[config.mk]
export PLATFORM = asap7
export DESIGN_NAME = seq_mul_ctrl
export DESIGN_NICKNAME = d
export VERILOG_FILES = /design/src/rtl/seq_mul_ctrl.sv
export SDC_FILE = /design/constraint.sdc
export NUM_CORES = 1
export LEC_CHECK = 0
export ABC_AREA = 1
export BUFFER_PORTS_ARGS = -buffer_cell BUFx4_ASAP7_75t_R
export CORE_ASPECT_RATIO = 1.75
export CORE_MARGIN = 1
export CORE_UTILIZATION = 53
export CORNER = BC
export DETAILED_ROUTE_END_ITERATION = 12
export PLACE_DENSITY = 0.89
export SETUP_SLACK_MARGIN = 10.0
export SLEW_MARGIN = 20
export SYNTH_ARGS = -nofsm -noshare
export SYNTH_HDL_FRONTEND = slang
export SYNTH_SLANG_ARGS = --single-unit
[constraint.sdc]
# times in ps, capacitances in fF
create_clock -name clk -period 225 [get_ports clk]
set_input_delay 33.75 -clock clk [delete_from_list [all_inputs] [get_ports clk]]
set_output_delay 33.75 -clock clk [all_outputs]
set_load 1 [all_outputs]
[src/rtl/seq_mul_ctrl.sv]
// ---------------------------------------------------------------------------
// seq_mul_ctrl
// Sequencing controller for the shift-add multiplier. It captures both
// operands when a start request is accepted, then runs one add/shift
// iteration per clock over a combined accumulator/multiplier register. After
// WIDTH iterations it presents the 2*WIDTH-bit product together with a
// one-cycle done pulse.
//
// Parameters
//   WIDTH         operand width in bits (>= 2); the product is 2*WIDTH bits
//
// Ports
//   clk           system clock; all state changes on the rising edge
//   reset         synchronous, active-high reset
//   start         request; sampled only while busy=0
//   multiplicand  operand A, captured when start is accepted
//   multiplier    operand B, captured when start is accepted
//   busy          high while an operation is in progress
//   done          one-cycle pulse; product is valid in the same cycle
//   product       result; held until the next accepted start
//   step          number of iterations completed in the current operation
//
// Build option
//   SEQ_MUL_EARLY_TERM_EN  when defined, the operation finishes early once
//                          the remaining multiplier bits are all zero. The
//                          product is bit-identical to the full-length run.
// ---------------------------------------------------------------------------
// state | meaning
// IDLE  | waiting for start; product holds the last result
// RUN   | one add/shift iteration per clock
// ---------------------------------------------------------------------------
module seq_mul_ctrl #(
  parameter int WIDTH = 16
) (
  input  logic                   clk,
  input  logic                   reset,
  input  logic                   start,
  input  logic [WIDTH-1:0]       multiplicand,
  input  logic [WIDTH-1:0]       multiplier,
  output logic                   busy,
  output logic                   done,
  output logic [2*WIDTH-1:0]     product,
  output logic [$clog2(WIDTH):0] step
);

  localparam int CW = $clog2(WIDTH) + 1;
  localparam logic [CW-1:0] LAST_CNT = CW'(WIDTH - 1);

  typedef enum logic {
    IDLE = 1'b0,
    RUN  = 1'b1
  } state_t;

  state_t            state;
  logic [WIDTH-1:0]  a;
  logic [2*WIDTH:0]  p;
  logic [CW-1:0]     cnt;

  logic [WIDTH:0]    sum;
  logic [2*WIDTH:0]  p_iter;

`ifdef SEQ_MUL_EARLY_TERM_EN
  logic [WIDTH-1:0]  mrem;
  logic [CW-1:0]     shamt;
  logic [2*WIDTH:0]  p_flush;
`endif

  // Carry from the add lands in the top accumulator bit after the shift,
  // so it is never lost.
  always_comb begin
    sum    = {1'b0, p[2*WIDTH-1:WIDTH]} +
             (p[0] ? {1'b0, a} : {(WIDTH+1){1'b0}});
    p_iter = {1'b0, sum, p[WIDTH-1:1]};
  end

`ifdef SEQ_MUL_EARLY_TERM_EN
  // With no multiplier bits left, every remaining iteration would only
  // shift, so all of those shifts are applied in one step.
  always_comb begin
    shamt   = CW'(WIDTH) - cnt;
    p_flush = p >> shamt;
  end
`endif

  assign step = cnt;

  always_ff @(posedge clk) begin
    if (reset) begin
      state   <= IDLE;
      busy    <= 1'b0;
      done    <= 1'b0;
      product <= '0;
      cnt     <= '0;
      a       <= '0;
      p       <= '0;
`ifdef SEQ_MUL_EARLY_TERM_EN
      mrem    <= '0;
`endif
    end else begin
      done <= 1'b0;
      case (state)
        IDLE: begin
          if (start) begin
            a     <= multiplicand;
            p     <= {{(WIDTH+1){1'b0}}, multiplier};
            cnt   <= '0;
            busy  <= 1'b1;
            state <= RUN;
`ifdef SEQ_MUL_EARLY_TERM_EN
            mrem  <= multiplier;
`endif
          end
        end

        RUN: begin
`ifdef SEQ_MUL_EARLY_TERM_EN
          if (mrem == '0) begin
            p       <= p_flush;
            product <= p_flush[2*WIDTH-1:0];
            done    <= 1'b1;
            busy    <= 1'b0;
            state   <= IDLE;
          end else begin
            mrem <= mrem >> 1;
            p    <= p_iter;
            cnt  <= cnt + 1'b1;
            if (cnt == LAST_CNT) begin
              product <= p_iter[2*WIDTH-1:0];
              done    <= 1'b1;
              busy    <= 1'b0;
              state   <= IDLE;
            end
          end
`else
          p   <= p_iter;
          cnt <= cnt + 1'b1;
          if (cnt == LAST_CNT) begin
            product <= p_iter[2*WIDTH-1:0];
            done    <= 1'b1;
            busy    <= 1'b0;
            state   <= IDLE;
          end
`endif
        end

        default: begin
          state <= IDLE;
          busy  <= 1'b0;
        end
      endcase
    end
  end

endmodule

# Yosys cells after proc, flatten, opt, wreduce, memory -nomap -nowiden
# Index checks and enable logic that the tools add are counted.
dict set report op_classes {
  addsub 2
  n_eq_ne 3
  muxes 12
  bitwise 1
  n_reduce_logical 4
}
# op n
set ops {}
lappend ops {{$pmux 32 s2} 1}
lappend ops {{$mux 32} 1}
lappend ops {{$add 16x16->17} 1}
lappend ops {{$mux 16} 1}
lappend ops {{$pmux 5 s2} 1}
lappend ops {{$reduce_and 2->1} 3}
lappend ops {{$add 5x1->5 const B} 1}
lappend ops {{$eq 5x4->1 const B} 1}
lappend ops {{$mux 1} 5}
lappend ops {{$mux 5} 1}
lappend ops {{$pmux 1 s2} 2}
lappend ops {{$ne 2x1->1 const B} 1}
lappend ops {{$ne 2x2->1 const B} 1}
lappend ops {{$reduce_or 2->1} 1}
lappend ops {{$not 1->1} 1}
dict set report totals {
  register_bits 88
  inputBits 35
  output_inout_bits 39
  elab_cells 29
}

# Longest topological paths before layout
# Gate-level depths: netlist of run 1.
dict set report logic_depth {
  depth_word 3
  ltp_mapped 12
  ltp_nobuf 10
}

# Worst setup path before layout of run 1
# OpenSTA, ideal clock, no wires.
dict set report synth_timing {
  kind {register -> register}
  start {register p[0]}
  end {register p[21]}
  arrival_ps 225.9
  t_required_ps 210.0
  setup_slack_ps -16.0
  stages_incl_launch_ff 12
  path_buffers 2
  path_cell_list {DFFHQNx1 > BUFx6f > BUFx12f > NOR2x2 > NAND2x2 > FAx1 > NAND3x1 > OAI21x1 > AOI21x1 > XOR2x2 > AO21x1 > AND2x2}
}
dict set report synth_between {
  elab_chain_len 3
}
# element line
set synth_lines {}
lappend synth_lines {{start, declared} 56} ;# logic [2*WIDTH:0] p;
lappend synth_lines {{start signal, assigned} 105} ;# p <= {{(WIDTH+1){1'b0}}, multiplier};
lappend synth_lines {{start signal, assigned} 135} ;# p <= p_iter;
lappend synth_lines {{$mux 16} 72} ;# (p[0] ? {1'b0, a} : {(WIDTH+1){1'b0}});
lappend synth_lines {{$add 16x16->17} 71} ;# sum = {1'b0, p[2*WIDTH-1:WIDTH]} +
lappend synth_lines {{$pmux 32 s2} 101} ;# case (state)
# No other way between the ends.
# A chain may end at the register's enable or synchronous reset.

# Final worst setup path of run 1
dict set report layout_timing {
  start {register p[0]}
  end {register p[31]}
}
# Same word-level chain as after synthesis.

==> results of run 1 <==
[worst max-delay path, delay by kind of cell (launching register included)]
family / cells / cell delay, ps
flops: 1 / 46
compound gates: 2 / 19
simple gates: 6 / 102
buf+inv: 1 / 21
xor+xnor: 1 / 32
[cell type report]
class                      count  area [sq um]
fill                         621          45.6
multi-input combinational    373          41.9
sequential                    88          25.7
timing repair buffer         134          13.3
inverter                     119          5.31
tap                          114          3.32
clock buffer                  12          1.39
clock inverter                 4         0.612
[final timing paths]
kind | start | to | slack (ps) | cells after the start
worst max register to register | p[0] | p[31] | -12 | 10
worst max-delay path | p[0] | p[31] | -12 | 10
worst min register to register | product[31] | product[31] | 35 | 1
worst min-delay path | multiplicand[11] | a[11] | 3 | 2
[metal layers]
| metal | share of wire, % | GRT usage (%) | vias up |
|---|---|---|---|
| M7 | 0 | 0 | - |
| M6 | 0 | 0 | 0 |
| M1 | - | - | 2164 |
| M3 | 57 | 23.6 | 264 |
| M4 | 6.1 | 2.20 | 55 |
| M5 | 4.2 | 3.50 | 0 |
| M2 | 32 | 18.1 | 2794 |
[state kept, by name, summed over array words and instances, names as in the netlist]
signal,count
done,1
busy,1
p,32
product,32
a,16
state,1
step,5
[power groups by stage]
stage,combinational [mW],sequential [mW],clock (mW)
floorplan,0.112,0.644,0
global placement,0.151,0.645,0
detailed placement,0.153,0.645,0
CTS,0.157,0.622,0.386
global route,0.165,0.623,0.401
finish,0.159,0.622,0.387
[cells in the mapped netlist (all sizes together)]
cell / n / area [sq um]
OAI21: 46 / 5.37
NOR2: 58 / 5.54
BUF: 23 / 1.98
AOI211: 1 / 0.175
AO21: 11 / 0.962
DFFHQN: 88 / 25.7
AO22: 34 / 4.48
OA21: 31 / 3.16
XOR2: 28 / 4.49
AND3: 7 / 0.612
AND2: 35 / 3.12
NOR3: 5 / 0.802
INV: 119 / 5.28
NAND2: 54 / 5.13
FA: 1 / 0.204
AOI21: 50 / 5.83
NAND3: 1 / 0.160
OA211: 2 / 0.233
AO221: 9 / 1.31
[stage by stage]
stage               std cells  setup WS (ps)
floorplan                 603          -14.2
global placement          816           1.23
detailed placement        816          -2.59
CTS                       839          -5.52
global route              844          -19.5
finish                    844          -11.7
[cells by family after synthesis]
kind of cell	after synthesis
AOI/OAI and AO/OA	184
and+or+nand+nor	160
buffers and inverters	142
DFF	88
xor gates and xnor gates	28
adders and majority gates	1
[layout by cell type, fill, tap and decap left out]
cell / synthesis / layout
BUFx3: 1 / 54
INVx6: 0 / 1
BUFx12: 0 / 1
NAND3x1: 1 / 1
AND2x4: 1 / 2
INVx2: 5 / 7
OA211x2: 2 / 2
FAx1: 1 / 1
INVx1: 114 / 112
NOR2x2: 8 / 10
BUFx4f: 0 / 3
AO221x1: 9 / 9
DFFHQNx1: 88 / 88
BUFx12f: 1 / 1
OA21x2: 31 / 31
CKINVDCx5p33: 0 / 1
BUFx6f: 1 / 5
AOI211x1: 1 / 1
XOR2x2: 28 / 28
NOR3x1: 5 / 5
AO21x1: 11 / 11
INVx5: 0 / 1
NOR2x1: 50 / 48
INVx3: 0 / 1
AO22x2: 1 / 1
AOI21x1: 50 / 50
AND2x2: 34 / 33
AO22x1: 33 / 33
NAND2x2: 7 / 10
OAI21x1: 46 / 46
AND3x1: 7 / 7
BUFx4: 1 / 82
NAND2x1: 47 / 44
[repair_timing]
| action | CTS | global route |
|---|---|---|
| pin swaps | 23 | 7 |
| gates resized for setup | 11 | 0 |
| cloned | 0 | 0 |
| setup buffers | 7 | 5 |
| setup endpoints to repair | 23 | 26 |
==> results by group, run 1 <==
Power
  • Sequential Power Share: 53.2%
  • LEAKAGE: 60.7 nW
  • Tot Pwr: 1.17 mW
  • Clock share of power: about a third
  • Net Sw Power: approximately 0.32 mW
  • Worst ir drop on vdd: approximately 4.3 mV
  • PwrDens: about 13000 mW/mm^2
  • Comb pwr share: a little over an eighth
  • Internal Power: ~0.85 mW
  • Sw frac: 27.2%

Detailed routing
  • Total Routed Length: 1.54 mm
  • Drt via density: about 6.3
  • DRT M2 WL: about 490 microns
  • Wire per inst: 1.82 microns
  • M4 WL: about 94 microns
  • Via count: around 5.3k
  • DRT Pass-1 Iters: 4
  • WL M3: approximately 880 microns
  • Drt first-iter violations: a little under 90
  • Routed Antenna Nets: 0
  • Drt drc: 0

Timing
  • Layout Skew: about 3.9 ps
  • Final setup violation count: 16
  • Max-Slew Margin vs Limit: 79.8%
  • RSZ-0062 raised after global routing: yes
  • Setup TNS: -78.4 ps
  • Final Cycle Share: 105%
  • FMAX: between 4000 and 5000 MHz
  • Final Max Tran Viols: 0
  • Final min period: 237 ps
  • Least-Margin Pin Slew: 64.7 ps
  • WHS: about 2.7 ps
  • Hold Vio Cnt, Final: 0
  • Final worst slack: -11.7 ps

Outcome
  • Failing checks: setup timing
  • Status: finished with violations

Logic synthesis
  • Post-synthesis xor/xnor area fraction: under 10%
  • Syn_area_per_cell: 0.124 sq um
  • Distinct cells, synth: 28
  • Flop and latch count out of synthesis: 88
  • Sequential area share after synthesis: around a third
  • Syn. warnings: 1
  • Cell count after synthesis: between 600 and 700
  • Main combinational cell family by area after synthesis: compound AO/OA/AOI/OAI gates
  • Post-Syn Nets: 639
  • Synth Cell Area: 74.5 sq um
  • Simple-gate share of the synthesized area: around a fifth
  • Adder-cell share of the synthesized area: 0.274%
  • Compound-Gate Fraction of Synth Area: 28.9%

Critical path
  • Worst path most repeated cell: NAND2x1
  • Critical path arrival: about 270 ps
  • Largest stage delay, worst path: between 40 and 50 ps
  • Req. time, crit path: 261 ps
  • Crit-path max FO: 7
  • Worst-path cell chain: BUFx6f, NOR2x1, XOR2x2, NAND2x1, NOR2x1, NAND2x1, NAND2x1, AND3x1, OAI21x1, AOI21x1
  • CP max-delay cell: DFFHQNx1
  • Critical path class: reg -> reg
  • Startpoint types: register
  • Crit path capture type: register

Layout
  • Layout cell share with drive strength beyond 1: a little under two fifths
  • Final instance area: 91.5 sq um
  • Core Util, Final: roughly two thirds
  • # diodes: 0
  • Total Nets Final: 761
  • Area Growth Syn to Fin: 22.8%

Floorplan
  • Die ar.: just under 200 sq um
  • Die Y: 17.7 microns
  • Chip Width: approximately 11 microns
  • Initial Util: a little over half
  • Core footprint: about 140 sq um
  • Ports: 74
  • Row count: 57

Clocking
  • Worst-path clk slew: approximately 22 ps
  • H-tree depth: 3
  • CTS tree: built
  • TritonCTS buffer count: 9
  • Clock Tree Buf Depth: 2
  • Hold Buf Count CTS: 0
  • Clock Root Buffer: BUFx4
  • Clk sinks: 88
  • Clock Latency Late Sink: ~50 ps

Placed design
  • DPL Wire Length: 1.24 mm
  • Port Buffer Count: 73
  • DP Area: between 80 and 90 sq um
  • Gp weighted congestion: between 0.5 and 0.6

Worst hold path
  • Tightest Hold Check Type: in -> reg

Global routing
  • Pin count of the biggest net entering global routing: 32
  • GR Util All Layers: 9.91%
  • Number of global-route vias before repair: approximately 5.4k
  • First-pass GRT wire length: about 2.5 mm
  • Total grt overflow: 0

Flow run
  • Max cap viols: 0
Note: power is estimated with default switching activity, not from simulation.
==> run 2: changes to the inputs <==
--- a/config.mk
+++ b/config.mk
@@ -5,14 +5,14 @@
 export SDC_FILE = /design/constraint.sdc
 export NUM_CORES = 1
 export LEC_CHECK = 0
-export ABC_AREA = 1
 export BUFFER_PORTS_ARGS = -buffer_cell BUFx4_ASAP7_75t_R
 export CORE_ASPECT_RATIO = 1.75
 export CORE_MARGIN = 1
-export CORE_UTILIZATION = 53
+export CORE_UTILIZATION = 54
 export CORNER = BC
+export CTS_BUF_LIST = BUFx4_ASAP7_75t_R
 export DETAILED_ROUTE_END_ITERATION = 12
-export PLACE_DENSITY = 0.89
+export PLACE_DENSITY = 0.9
 export SETUP_SLACK_MARGIN = 10.0
 export SLEW_MARGIN = 20
 export SYNTH_ARGS = -nofsm -noshare
==> run 2 against run 1 <==
Effect of this change: the flow still finishes with violations (setup timing); fmax shrank 13%; via count is 16% higher; first-iteration DRC count is 10% higher; final cell count increased by 3.3%; sequential power up 2%; combinational power up 44%; worst hold slack better by 3.4 ps; clock power about the same; synthesized area is 7.0% higher; critical endpoint is now p[27]; largest cell class unchanged.
==> results by group, run 2 <==
Outcome
  • Status: finished with violations
  • Failing checks: setup timing

Critical path
  • Req. time, crit path: around 270 ps
  • Worst path most repeated cell: OR2x2
  • Critical path arrival: approximately 320 ps
  • Delay-heaviest family, CP: simple AND/OR/NAND/NOR gates
  • Critical path class: reg -> reg
  • Startpoint types: register
  • Crit path capture type: register
  • CP max-delay cell: DFFHQNx2
  • WP buf/inv: 2
  • Worst-path cell chain: BUFx3, OR2x2, FAx1, INVx1, OR3x1, AND5x2, AO21x2, AND3x1, OAI21x1, OR2x2, AO33x2
  • Crit-path max FO: 5
  • Largest stage delay, worst path: approximately 45 ps

Layout
  • Total Nets Final: 785
  • # diodes: 0
  • Layout cell share with drive strength beyond 1: a little under half
  • Fill cells: just under 700
  • Area Growth Syn to Fin: 20.9%
  • Final instance area: slightly below 100 sq um
  • Commonest non-fill, non-tap cell in the layout: DFFHQNx1
  • Commonest cells after routing, fill and taps aside: DFFHQNx1, BUFx4, BUFx3, INVx1, OA211x2
  • Biggest regs: p: 32 flops, product: 32 flops, a: 16 flops

Clocking
  • Clk sinks: between 80 and 90
  • H-tree depth: 3
  • Clock Root Buffer: BUFx4
  • CTS tree: built
  • TritonCTS buffer count: 9
  • Worst-path clk slew: 25 ps
  • Clock Tree Buf Depth: 2
  • Clock Latency Late Sink: a little over 50 ps

Detailed routing
  • Drt drc: 0
  • Total Routed Length: between 1.5 and 2 mm
  • Drt first-iter violations: between 90 and 100
  • Via count: between 6k and 7k
  • Drt via density: 7.04
  • DRT Pass-1 Iters: 4
  • Wire per inst: roughly 2.0 microns
  • Routed Antenna Nets: 0

Timing
  • Final worst slack: -47.5 ps
  • Hold Vio Cnt, Final: 0
  • Least-Margin Pin Slew: 72.2 ps
  • FMAX: between 3000 and 4000 MHz
  • Final Cycle Share: 121%
  • Final min period: 272 ps
  • Final setup violation count: 26
  • Max-Slew Margin vs Limit: between 70 and 80%
  • Layout Skew: about 5 ps
  • RSZ-0062 raised after global routing: yes
  • Final Max Tran Viols: 0

Logic synthesis
  • Cell count after synthesis: ~650
  • Top post-synthesis cells by area: DFFHQNx1, OA211x2, XNOR2x2
  • Asr flop ratio synth: 0%
  • Dominant cell type by area after synthesis: DFFHQNx1
  • Syn. warnings: 1
  • Syn_area_per_cell: roughly 0.12 sq um
  • Post-Syn Nets: roughly 680
  • Post-synth top cells: DFFHQNx1, INVx1, OA211x2
  • Synth Cell Area: roughly 80 sq um
  • Sequential area share after synthesis: approximately 32%
  • Distinct cells, synth: 38
  • Top cell type's share of synthesized area: around a third
  • Flop and latch count out of synthesis: 88
  • Synth Flop Type: DFFHQNx1
  • Most common cell in the synthesized netlist: DFFHQNx1

Placed design
  • Gp weighted congestion: between 0.6 and 0.7
  • DP Area: a little over 90 sq um
  • DPL Wire Length: 1.36 mm
  • Port Buffer Count: 73
  • Dpl ws: -52.0 ps

Power
  • Clock share of power: a little under a third
  • Sequential Power Share: about half
  • Net Sw Power: between 0.3 and 0.4 mW
  • LEAKAGE: between 60 and 70 nW
  • Comb pwr share: 18.3%
  • Sw frac: a little under a third
  • Internal Power: approximately 0.86 mW
  • PwrDens: 13000 mW/mm^2
  • Worst ir drop on vdd: between 5 and 6 mV

Flow run
  • Max cap viols: 0

Floorplan
  • Chip Width: about 11 microns
  • Ports: 74
  • Die Y: around 18 microns
  • Row count: 59
  • Core footprint: 145 sq um
  • Initial Util: between 50% and 60%
  • Die ar.: approximately 200 sq um

Global routing
  • Number of global-route vias before repair: slightly above 6k
  • Pin count of the biggest net entering global routing: 40
  • GR Util All Layers: 10.8%
  • Total grt overflow: 0
  • First-pass GRT wire length: between 2 and 3 mm

Worst hold path
  • Tightest Hold Check Type: in -> reg
[run 2: layout make-up]
cell class                      count  area (sq um)  share of cell area, %
Clock buffer                        9         0.919                  0.953
Clock inverter                      7          1.71                   1.77
Inverter                           70          3.08                   3.19
Multi-Input combinational cell    427          46.7                   48.4
Sequential cell                    88          25.7                   26.6
Tap cell                          118          3.44                   3.57
Timing Repair Buffer              153          14.9                   15.5
[run 2: cells by family (layout without fill, tap and decap cells)]
| family | Yosys count | count (layout) | share of synthesized area, % |
|---|---|---|---|
| flops | 88 | 88 | 32.2 |
| xor+xnor | 36 | 36 | 7.26 |
| compound gates | 171 | 171 | 25.7 |
| simple gates | 211 | 211 | 23.7 |
| buf+inv | 130 | 239 | 9.60 |
| fa+ha+maj | 9 | 9 | 1.57 |
[run 2: through the flow]
step / cells / setup TNS [ps] / util [%] / power (mW) / hold slack, ps
floorplan: 645 / -1009 / - / 0.837 / 44.1
global placement: 853 / -840 / 64.3 / 0.881 / 44.6
detailed placement: 853 / -917 / 64.3 / 0.885 / 45.6
CTS: 871 / -819 / 66.3 / 1.25 / 5.55
global route: 872 / -1048 / 66.3 / 1.28 / 3.40
finish: 872 / -895 / 66.3 / 1.25 / 6.09
[run 2: power groups by stage]
stage | logic [mW] | registers (mW) | clock network [mW]
final | 0.229 | 0.636 | 0.388
after global routing | 0.236 | 0.638 | 0.403
after CTS | 0.227 | 0.636 | 0.387
after detailed placement | 0.226 | 0.659 | 0
after global placement | 0.222 | 0.658 | 0
after floorplan | 0.187 | 0.651 | 0
[run 2: worst paths after layout]
check                    from     to  slack [ps]  cells after the start
min reg2reg             p[12]  p[11]          44                      1
max                      p[0]  p[27]         -47                     11
max reg2reg              p[0]  p[27]         -47                     11
min          multiplicand[13]  a[13]           6                      2
[run 2: layer usage]
| layer | wire length, microns | GRT usage (%) | vias up |
|---|---|---|---|
| M1 | - | - | 2405 |
| M6 | 0 | 0 | 0 |
| M3 | 1010 | 25.8 | 380 |
| M2 | 538 | 19.4 | 3289 |
| M5 | 67 | 3.53 | 0 |
| M7 | 0 | 0 | - |
| M4 | 145 | 2.74 | 65 |
[run 2: what timing repair did]
| item | 4_1_cts | 5_1_grt |
|---|---|---|
| setup endpoints to repair | 26 | 26 |
| hold buffers | 0 | 0 |
| resized for setup | 1 | 1 |
| pin swaps | 9 | 8 |
| gates cloned | 0 | 0 |
| setup buffers | 2 | 1 |
[run 2: worst reg2reg max path: stages (launching register included)]
cell and delay, ps:
DFFHQNx2 45, BUFx3 16, OR2x2 18, FAx1 21, INVx1 20, OR3x1 25
AND5x2 24, AO21x2 24, AND3x1 16, OAI21x1 16, OR2x2 19, AO33x2 21
==> run 3: changes to the inputs <==
==> constraint.sdc (replaced) <==
# times in ps, capacitances in fF
create_clock -name clk -period 234 [get_ports clk]
set_input_delay 35.1 -clock clk [delete_from_list [all_inputs] [get_ports clk]]
set_output_delay 35.1 -clock clk [all_outputs]
set_load 1 [all_outputs]
==> run 3 against run 2 <==
Effect of this change: sequential share of layout area up 0.10 points; flip-flop and latch count did not move; critical endpoint is now p[25]; largest cell class unchanged; sequential power shrank 3.8%; final area is 0.38% lower; register-to-register slack gained 10 ps; clock skew shrank 0.84 ps; fmax is 0.36% higher; the run still ends with setup timing unresolved; core utilization is 0.25 points lower; critical path depth did not move; wire length is 1.1% higher; clock power fell by 4%; non-clock buffer count down 6.
==> results by group, run 3 (synthesis gave the netlist of run 2 again) <==
Outcome
  • Status: finished with violations
  • Failing checks: setup timing

Detailed routing
  • DRT Pass-1 Iters: 4
  • Drt via density: 7.09
  • Drt first-iter violations: about 180
  • Routed Antenna Nets: 0
  • Total Routed Length: ~1.8 mm
  • Wire per inst: around 2.1 microns
  • Drt drc: 0
  • Via count: approximately 6.1k

Clocking
  • CTS tree: built
  • Clock Root Buffer: BUFx4
  • Clk sinks: between 80 and 90
  • Worst-path clk slew: approximately 25 ps
  • Hold Buf Count CTS: 0
  • Clock Tree Buf Depth: 2
  • TritonCTS buffer count: 9
  • H-tree depth: 3
  • Clock Latency Late Sink: about 50 ps

Power
  • Net Sw Power: around 0.38 mW
  • Internal Power: around 0.83 mW
  • PwrDens: about 13000 mW/mm^2
  • Comb pwr share: a little under a fifth
  • Clock share of power: 30.9%
  • LEAKAGE: just under 70 nW
  • Sw frac: a little under a third
  • Worst ir drop on vdd: roughly 4.2 mV
  • Tot Pwr: between 1 and 1.5 mW
  • Sequential Power Share: slightly above 50%

Timing
  • Final min period: around 270 ps
  • Max-Slew Margin vs Limit: slightly above 70%
  • Setup TNS: -632 ps
  • Final Cycle Share: 116%
  • Layout Skew: about 4.3 ps
  • Final setup violation count: 26
  • Least-Margin Pin Slew: 94.3 ps
  • RSZ-0062 raised after global routing: yes
  • Final Max Tran Viols: 0
  • Final worst slack: -37.5 ps
  • FMAX: approximately 3700 MHz
  • Hold Vio Cnt, Final: 0
  • WHS: 7.84 ps

Placed design
  • Gp weighted congestion: 0.605
  • DP Area: 92.3 sq um
  • Port Buffer Count: 73
  • DPL Wire Length: between 1 and 1.5 mm

Critical path
  • Critical path arrival: 313 ps
  • Crit path capture type: register
  • CP max-delay cell: DFFHQNx2
  • Req. time, crit path: approximately 280 ps
  • WP buf/inv: 2
  • R2R Path Start: p[0]
  • Worst setup path start: p[0]
  • Crit-path max FO: 5
  • Delay-heaviest family, CP: simple AND/OR/NAND/NOR gates
  • Worst-path cell chain: BUFx3, OR2x2, FAx1, INVx1, OR3x1, AND5x2, AO21x2, AO21x2, NAND2x1, XOR2x2, AO21x1
  • Largest stage delay, worst path: approximately 45 ps
  • Startpoint types: register
  • Critical path class: reg -> reg
  • Worst path most repeated cell: AO21x2

Layout
  • Total Nets Final: around 780
  • Commonest cells after routing, fill and taps aside: DFFHQNx1, BUFx4, INVx1, BUFx3, OA211x2
  • Layout cell share with drive strength beyond 1: between 40% and 50%
  • Final instance area: slightly below 100 sq um
  • Commonest non-fill, non-tap cell in the layout: DFFHQNx1
  • Area Growth Syn to Fin: 20.5%
  • Biggest regs: p: 32 flops, product: 32 flops, a: 16 flops
  • # diodes: 0
  • Core Util, Final: 66.1%

Global routing
  • Number of global-route vias before repair: around 6.1k
  • First-pass GRT wire length: between 2 and 3 mm
  • GR Util M2: 19.5%
  • Grt M4 use: between 2 and 3%
  • Total grt overflow: 0
  • Grt M3 use: about a quarter
  • GR peak layer: M3
  • Pin count of the biggest net entering global routing: 40
  • GR Util All Layers: a little over a tenth

Floorplan
  • Ports: 74
  • Chip Width: between 10 and 15 microns
  • Core footprint: around 150 sq um
  • Row count: between 50 and 60
  • Die ar.: between 200 and 250 sq um
  • Die Y: between 15 and 20 microns
  • Initial Util: 54.8%

Worst hold path
  • Tightest Hold Check Type: in -> reg
  • Hold Crit Start: multiplicand[13]

Flow run
  • Max cap viols: 0
## run 3: cell types whose count changed in the layout (fill, tap and decap cells not counted), sizes merged
cell     before  now
CKINVDC       4    3
INV          73   74
BUF         162  156
## run 3: worst reg2reg max path, stage by stage, from the launching register on
cell and delay (ps):
DFFHQNx2 45, BUFx3 16, OR2x2 18, FAx1 20, INVx1 20, OR3x1 25
AND5x2 23, AO21x2 24, AO21x2 22, NAND2x1 11, XOR2x2 26, AO21x1 13
## run 3: path summary, 6_finish.rpt
path / end / slack (ps) / cells after the start
min: a[13] / 8 / 2
max: p[25] / -37 / 11
min reg2reg: p[5] / 45 / 1
max reg2reg: p[25] / -37 / 11
## run 3: cell type report
cell class	instances	area [sq um]
Timing Repair Buffer	147	14.8
Tap cell	118	3.44
Clock buffer	9	0.919
Fill cell	675	49.3
Multi-Input combinational cell	427	46.7
Clock inverter	7	1.44
Inverter	70	3.08
Sequential cell	88	25.7
## run 3: through the flow
step / setup WS, ps / std cells
after floorplan: -74.4 / 645
after global placement: -35.8 / 839
after global routing: -44.0 / 866
after detailed placement: -38.9 / 839
final: -37.5 / 866
after CTS: -36.0 / 865
## run 3: timing repair
| action | CTS | global route |
|---|---|---|
| pin swaps | 20 | 10 |
| cloned | 3 | 0 |
| setup endpoints to repair | 26 | 26 |
| gates resized for setup | 5 | 0 |
| setup buffers | 7 | 2 |
## run 3: power by group through the flow
stage | clock network (mW) | registers [mW] | logic (mW)
after floorplan | 0 | 0.625 | 0.178
after global placement | 0 | 0.633 | 0.209
after detailed placement | 0 | 0.634 | 0.212
after CTS | 0.374 | 0.611 | 0.223
after global routing | 0.388 | 0.613 | 0.232
final | 0.374 | 0.612 | 0.225
## run 3: metal layers
metal | wire length [microns] | vias to the layer above
M5 | 58 | 0
M3 | 1030 | 397
M4 | 156 | 63
M6 | 0 | 0
M7 | 0 | -
M1 | - | 2393
M2 | 534 | 3289
